<file path="config.mk">
export PLATFORM = asap7
export DESIGN_NAME = forwarding_scoreboard
export DESIGN_NICKNAME = d
export VERILOG_FILES = /design/src/rtl/forwarding_scoreboard.sv
export SDC_FILE = /design/constraint.sdc
export NUM_CORES = 1
export LEC_CHECK = 0
export BUFFER_PORTS_ARGS = -buffer_cell BUFx4_ASAP7_75t_R
export CAP_MARGIN = 15
export CORE_MARGIN = 1.5
export CORE_UTILIZATION = 35
export CORNER = BC
export CTS_BUF_LIST = BUFx4_ASAP7_75t_R BUFx8_ASAP7_75t_R
export DETAILED_ROUTE_END_ITERATION = 7
export PLACE_DENSITY_LB_ADDON = 0.2
export SLEW_MARGIN = 20
export SYNTH_ARGS = -nofsm -noshare
export SYNTH_HDL_FRONTEND = slang
export SYNTH_SLANG_ARGS = --single-unit
</file>
<file path="constraint.sdc">
# times in ps, capacitances in fF
create_clock -name CLK -period 325 [get_ports CLK]
set_input_delay 0 -clock CLK [delete_from_list [all_inputs] [get_ports CLK]]
set_output_delay 0 -clock CLK [all_outputs]
set_load 0.5 [all_outputs]
</file>
<file path="src/rtl/forwarding_scoreboard.sv">
// Forwarding and hazard unit: shadows in-flight destination registers, picks the
// youngest producer per source operand and stalls decode when that result is not ready.
module forwarding_scoreboard #(
  parameter int NSRC       = 2,
  parameter int NFWD       = 3,
  parameter int LATE_STAGE = 1,
  parameter int REGW       = 5,
  parameter int DW         = 32,
  parameter int SELW       = $clog2(NFWD + 1),
  parameter logic [15:0] STALL_CNT_RST = 16'h0000
) (
  input  logic                   CLK,
  input  logic                   RST,
  input  logic                   advance,
  input  logic                   flush,
  input  logic                   issue_valid,
  input  logic                   issue_regwr,
  input  logic [REGW-1:0]        issue_wsel,
  input  logic                   issue_late,
  input  logic [NSRC*REGW-1:0]   src_sel,
  input  logic [NSRC*DW-1:0]     rf_data,
  input  logic [NFWD*DW-1:0]     stage_data,
  input  logic                   mem_wait,
  output logic [NSRC*DW-1:0]     src_data,
  output logic [NSRC*SELW-1:0]   fwd_sel,
  output logic                   stall,
  output logic [NFWD-1:0]        stage_valid,
  output logic [15:0]            stall_count
);

  logic [NFWD-1:0]           r_vld;
  logic [NFWD-1:0]           r_late;
  logic [NFWD-1:0][REGW-1:0] r_wsel;
  logic [15:0]               r_stall_cnt;

  logic [NFWD-1:0] w_ready;
  logic            w_stall;

  // Late entries only become usable once they reach LATE_STAGE without a miss.
  always_comb begin
    for (int k = 0; k < NFWD; k++) begin
      w_ready[k] = r_vld[k] && (!r_late[k] || (k > LATE_STAGE) ||
                                ((k == LATE_STAGE) && !mem_wait));
    end
  end

  always_comb begin
    logic            w_hit;
    logic            w_win_rdy;
    int              w_win;
    logic [REGW-1:0] w_src;
    w_stall  = 1'b0;
    fwd_sel  = '0;
    src_data = rf_data;
    for (int i = 0; i < NSRC; i++) begin
      w_hit     = 1'b0;
      w_win_rdy = 1'b0;
      w_win     = 0;
      w_src     = src_sel[i*REGW +: REGW];
      // Scan oldest to youngest so the youngest match overwrites.
      for (int k = NFWD - 1; k >= 0; k--) begin
        if (r_vld[k] && (r_wsel[k] == w_src) && (w_src != '0)) begin
          w_hit     = 1'b1;
          w_win     = k;
          w_win_rdy = w_ready[k];
        end
      end
      if (w_hit) begin
        fwd_sel[i*SELW +: SELW] = SELW'(w_win + 1);
        if (w_win_rdy) begin
          src_data[i*DW +: DW] = stage_data[w_win*DW +: DW];
        end else if (issue_valid) begin
          w_stall = 1'b1;
        end
      end
    end
  end

  assign stall       = w_stall;
  assign stage_valid = r_vld;
  assign stall_count = r_stall_cnt;

  always_ff @(posedge CLK or posedge RST) begin
    if (RST) begin
      r_vld       <= '0;
      r_late      <= '0;
      r_wsel      <= '0;
      r_stall_cnt <= STALL_CNT_RST;
    end else if (advance) begin
      for (int k = NFWD - 1; k > 0; k--) begin
        r_vld[k]  <= r_vld[k-1];
        r_late[k] <= r_late[k-1];
        r_wsel[k] <= r_wsel[k-1];
      end
      r_vld[0]  <= issue_valid && issue_regwr && (issue_wsel != '0) && !w_stall && !flush;
      r_late[0] <= issue_late;
      r_wsel[0] <= issue_wsel;
      if (w_stall && (r_stall_cnt != 16'hFFFF)) begin
        r_stall_cnt <= r_stall_cnt + 16'd1;
      end
    end
  end

endmodule

</file>
# [Yosys cells after proc, flatten, opt, wreduce, memory -nomap -nowiden]
# Cells that the tools add are included.
# W data, S select, Z words.
[word_totals] ff_bits=36 input_bits=183 elab_cells=77
[classes] n_addsub=3 n_reduce_logical=29 shift=2 n_eq_ne=7 muxes=30
[op_table] operator="$shiftx A96 B32 Y32" count=2
[op_table] operator="$mux W32" count=4
[op_table] operator="$mux W27" count=4
[op_table] operator="$eq A5 B5 Y1" count=6
[op_table] operator="$logic_and A1 B1 Y1" count=19
[op_table] operator="$mux W1" count=18
[op_table] operator="$add A16 B1 Y16 const B" count=1
[op_table] operator="$ne A16 B16 Y1 const B" count=1
[op_table] operator="$reduce_bool A5 Y1" count=3
[op_table] operator="$mux W2" count=4
[op_table] operator="$logic_not A1 Y1" count=5
[op_table] operator="$add A2 B2 Y2 const B" count=2
[op_table] operator="$reduce_and A2 Y1" count=1
[op_table] operator="$logic_or A1 B1 Y1" count=1

# [Depth between registers and ports, before layout]
[logic_depth] word_depth=14 depth_mapped=10 ltp_nobuf=7

# [Worst setup path before layout]
# Ideal clock, no wire load.
[synth_path] path_type="register -> register" startpoint="register r_stall_cnt[0], in the netlist stall_count[0]" endpoint="register r_stall_cnt[2], in the netlist stall_count[2]" period_less_slack_ps=252.3 arrival_time_ps=237.1 t_required_ps=309.8 path_buffers=1 path_stages_with_launch=9 setup_slack_ps=72.7 cell_sequence="DFFASRHQNx1 > OR4x1 > OR3x2 > OR3x2 > OR3x2 > NOR2x2 > BUFx6f > OR4x1 > XNOR2x1"
[synth_via] elab_chain_len=3
[synth_lines] item="start, declared" line_no="34" rtl="logic [15:0] r_stall_cnt;"
[synth_lines] item="start signal, assigned" line_no="99" rtl="r_stall_cnt <= r_stall_cnt + 16'd1;"
[synth_lines] item="branches (longest 3 deep; another with $add A16 B1 Y16)"
# Several ways; the timed one is not identified.
# A chain may end at the register's enable or synchronous reset.

# [Final worst setup path]
[layout_path] startpoint="register r_wsel[2] (netlist bit)" endpoint="output port src_data[2]"
[layout_via] elab_chain_len=7
[layout_lines] item="start, declared" line_no="33" rtl="logic [NFWD-1:0][REGW-1:0] r_wsel;"
[layout_lines] item="start signal, assigned by index" line_no="93" rtl="r_wsel[k] <= r_wsel[k-1];"
[layout_lines] item="$eq A5 B5 Y1 (*)" line_no="62" rtl="if (r_vld[k] && (r_wsel[k] == w_src) && (w_src != '0)) begin"
[layout_lines] item="$logic_and A1 B1 Y1 (*) (2 in a row)" line_no="62"
[layout_lines] item="$mux W27" line_no="62"
[layout_lines] item="$shiftx A96 B32 Y32" line_no="71" rtl="src_data[i*DW +: DW] = stage_data[w_win*DW +: DW];"
[layout_lines] item="$mux W32" line_no="70" rtl="if (w_win_rdy) begin"
[layout_lines] item="$mux W32 (*)" line_no="68" rtl="if (w_hit) begin"
[layout_lines] item="end, declared" line_no="24" rtl="output logic [NSRC*DW-1:0] src_data,"
# Every way passes the cells marked *; elsewhere a longest branch is shown, timed or not.

==> run_results.csv <==
group,metric,value,unit
worst_setup_path,r2r_start,"r_wsel[2]",
timing,setup_viol,0,
die,die_h,17.8,µm
layout,antenna_cells,0,
min_path,hp-start,"advance",
placed_design,numPortBuffers,270,
yosys,synthCells,594,
status,status,"complete, no violations",
timing,rsz0062_at_grt,"no",
clocking,cts_tree,"done",
worst_setup_path,cp-start-kind,"register",
route,dr_total_vias,7090,
clocking,clock_latency,42,ps
route,dr.pass1.iters,4,
clocking,clk_pin_slew,17,ps
layout,final_core_util,50.4,%
worst_setup_path,end_kind,"primary output",
clocking,ctsRootBufferMaster,"BUFx4",
layout,drive_gt1_share,47.3,%
timing,max_freq,3180,MHz
layout,fin_area,108,µm²
global_route,grt_max_degree,47,
die,die_x,17.8,µm
yosys,synth-adder-area-share,0,%
worst_setup_path,reg2reg_to,"stall_count[12]",
yosys,ys_types,42,
route,avgViaCountPerCell,7.02,
layout,syn_to_final_growth,42.3,%
pwr,peakVddDrop,1.99,mV
yosys,synth_compound_area_share,41.6,%
die,io_pins,271,
layout,num-nets-final,1084,
run,drv_cap,0,
timing,fin_ws,10.3,ps
worst_setup_path,critical_path_class,"register to primary output",
clocking,htreeDepth,2,
route,drc,0,
pwr,p_leak,61.0,nW
die,core_area,215,µm²
yosys,ys_warn_count,1,
global_route,grt_pass1_vias,6597,
route,drt_wl_total,2.43,mm
route,wl_m4,256,µm
layout,fillers,1168,
layout,seq_area,13.6,µm²
placed_design,place_area,105,µm²
route,wl_m2,936,µm
die,initial_core_util,35.5,%
placed_design,post-dp-hpwl,1.93,mm
global_route,overflow,0,
route,first_iter_violations,139,
timing,fin_crit_sh,96.8,%
route,ant_nets,0,
timing,finalClockSkew,2.27,ps
yosys,synth_comb_area_leader,"compound AO/OA/AOI/OAI gates",
worst_setup_path,cp.arrival,315,ps
placed_design,place.gp.congestion,0.558,
timing,maxSlewViolCount,0,
timing,setup_tns,0,ps
global_route,grtUsageTotal,9.05,%
yosys,syn_area,76.2,µm²
yosys,synth_xor_area_share,7.33,%
die,die_area,315,µm²
layout,multiInputGateArea,55.0,µm²
placed_design,place_ws,42.8,ps
yosys,synth-seq-area-share,17.9,%
global_route,grt_pass1_wl,3.71,mm
timing,tightest_slew,221,ps
timing,slew_headroom,30.9,%
min_path,min_to,"r_late[1]",
worst_setup_path,rrSetupSlack,46,ps
worst_setup_path,cp_data_required_time,325,ps
yosys,postSynthRegisterBits,36,
worst_setup_path,r2r_cells,7,
clocking,cts_made_buffers,5,
yosys,synth_area_per_cell,0.128,µm²
clocking,clk_path_buf_depth,2,
pwr,cellPowerDensity,5760,nW/µm²
clocking,clock-sinks,36,
timing,period_needed,315,ps
route,m3_length,1.05,mm
min_path,hp-class,"input pin to register",
die,rows,54,
worst_setup_path,crit_fanout,27,
timing,hold_viol,0,
yosys,synthSimpleGateAreaFrac,22.9,%
min_path,hold_depth,4,
route,detail_route.wl_per_cell,2.41,µm
-- timing repair --
action,4_1_cts,5_1_grt
setup buffers,1,5
pin swaps,0,5
hold buffers,19,1
gates cloned,0,0
resized for setup,3,4
setup endpoints to repair,31,63
endpoints found under the hold margin,20,1
-- worst max path at each step --
stage,startpoint,to,slack (ps),depth (start not counted)
6_report,r_wsel[2],src_data[2],10,9
3_5_place_dp,r_wsel[2],src_data[53],43,10
4_1_cts,r_wsel[2],src_data[53],2,10
5_1_grt,r_wsel[2],src_data[21],0.2,9
2_1_floorplan,stall_count[0],stall_count[2],73,8
3_3_place_gp,r_wsel[12],src_data[8],46,9
-- power by group --
group	internal, mW	leakage (nW)	total [mW]	switching [mW]
sequential	0.145	4.10	0.168	0.0224
combinational	0.218	56.4	0.350	0.132
clock	0.0467	0.538	0.106	0.0596
-- stage by stage --
stage	power [mW]	hold slack, ps	std cells
after floorplan	0.346	4.43	629
after global placement	0.512	22.0	976
after detailed placement	0.514	22.0	976
after CTS	0.625	0.102	1004
after global routing	0.649	0.0410	1010
final	0.624	0.794	1010
-- placed cells by master (no fill, tap or decap), types with 13 or more instances in the layout --
cell type and instances:
INVx1 55, AO21x2 28, TIEHIx1 36, AND3x1 67
BUFx4 276, AND2x2 13, AOI21x1 48, BUFx2 20
NOR2x1 33, XOR2x2 21, NAND2x1 21, DFFASRHQNx1 36
AO21x1 40, AOI211x1 96, BUFx3 17
-- sequential cells by signal, indices dropped and copies added, names as in the netlist --
| register | flops |
|---|---|
| r_wsel | 15 |
| r_late | 2 |
| stage_valid | 3 |
| stall_count | 16 |
-- synth_stat cells (all sizes together) --
cell type	count	area share [%]
NOR3	1	0.21
AND4	4	0.54
AO21	68	8.3
OA22	2	0.38
NOR2	34	4.0
AOI21	48	7.3
XNOR2	12	2.7
NAND2	23	2.8
AND5	5	1.5
AND3	68	7.8
AO31	3	0.92
OAI21	2	0.31
AOI211	96	22
OA21	12	1.6
OR2	4	0.46
BUF	52	7.0
TIEHI	1	0.057
AND2	14	1.7
OR3	9	1.1
XOR2	22	4.6
DFFASRHQN	36	18
OR5	8	1.2
INV	56	3.2
AO22	2	0.34
OR4	8	1.1
NAND3	2	0.59
AO32	1	0.15
OA211	1	0.15
-- layer usage --
layer,vias to the layer above,part of all wire [%],track usage [%]
M4,167,11,3.41
M6,0,0,0
M5,0,7.9,4.26
M7,-,0,0
M1,2719,-,-
M2,3719,39,20.8
M3,485,43,16.2
-- kinds of logic (layout without fill, tap and decap cells) --
group	Yosys count	after routing
AOI/OAI and AO/OA	235	235
and+or+nand+nor	180	180
buffers and inverters	108	381
DFF	36	36
xor gates and xnor gates	34	34
other	1	36
-- area by class of cell --
cell class | count | share of cell area [%]
tie | 36 | 1.45
timing repair buffer | 317 | 29.4
multi-input combinational | 449 | 50.7
inverter | 56 | 2.27
sequential | 36 | 12.6
tap | 108 | 2.90
clock buffer | 6 | 0.565
clock inverter | 2 | 0.121
-- critical path, cell delays in order, from the launching register on --
cell and delay [ps]:
DFFASRHQNx1 52, XOR2x2 29, AND5x1 33, NAND2x1 20, AND3x4 33, BUFx6f 25, AOI211x1 19, AOI211x1 10
AO21x1 19, BUFx4 18
Note: power is estimated with default switching activity, not from simulation.
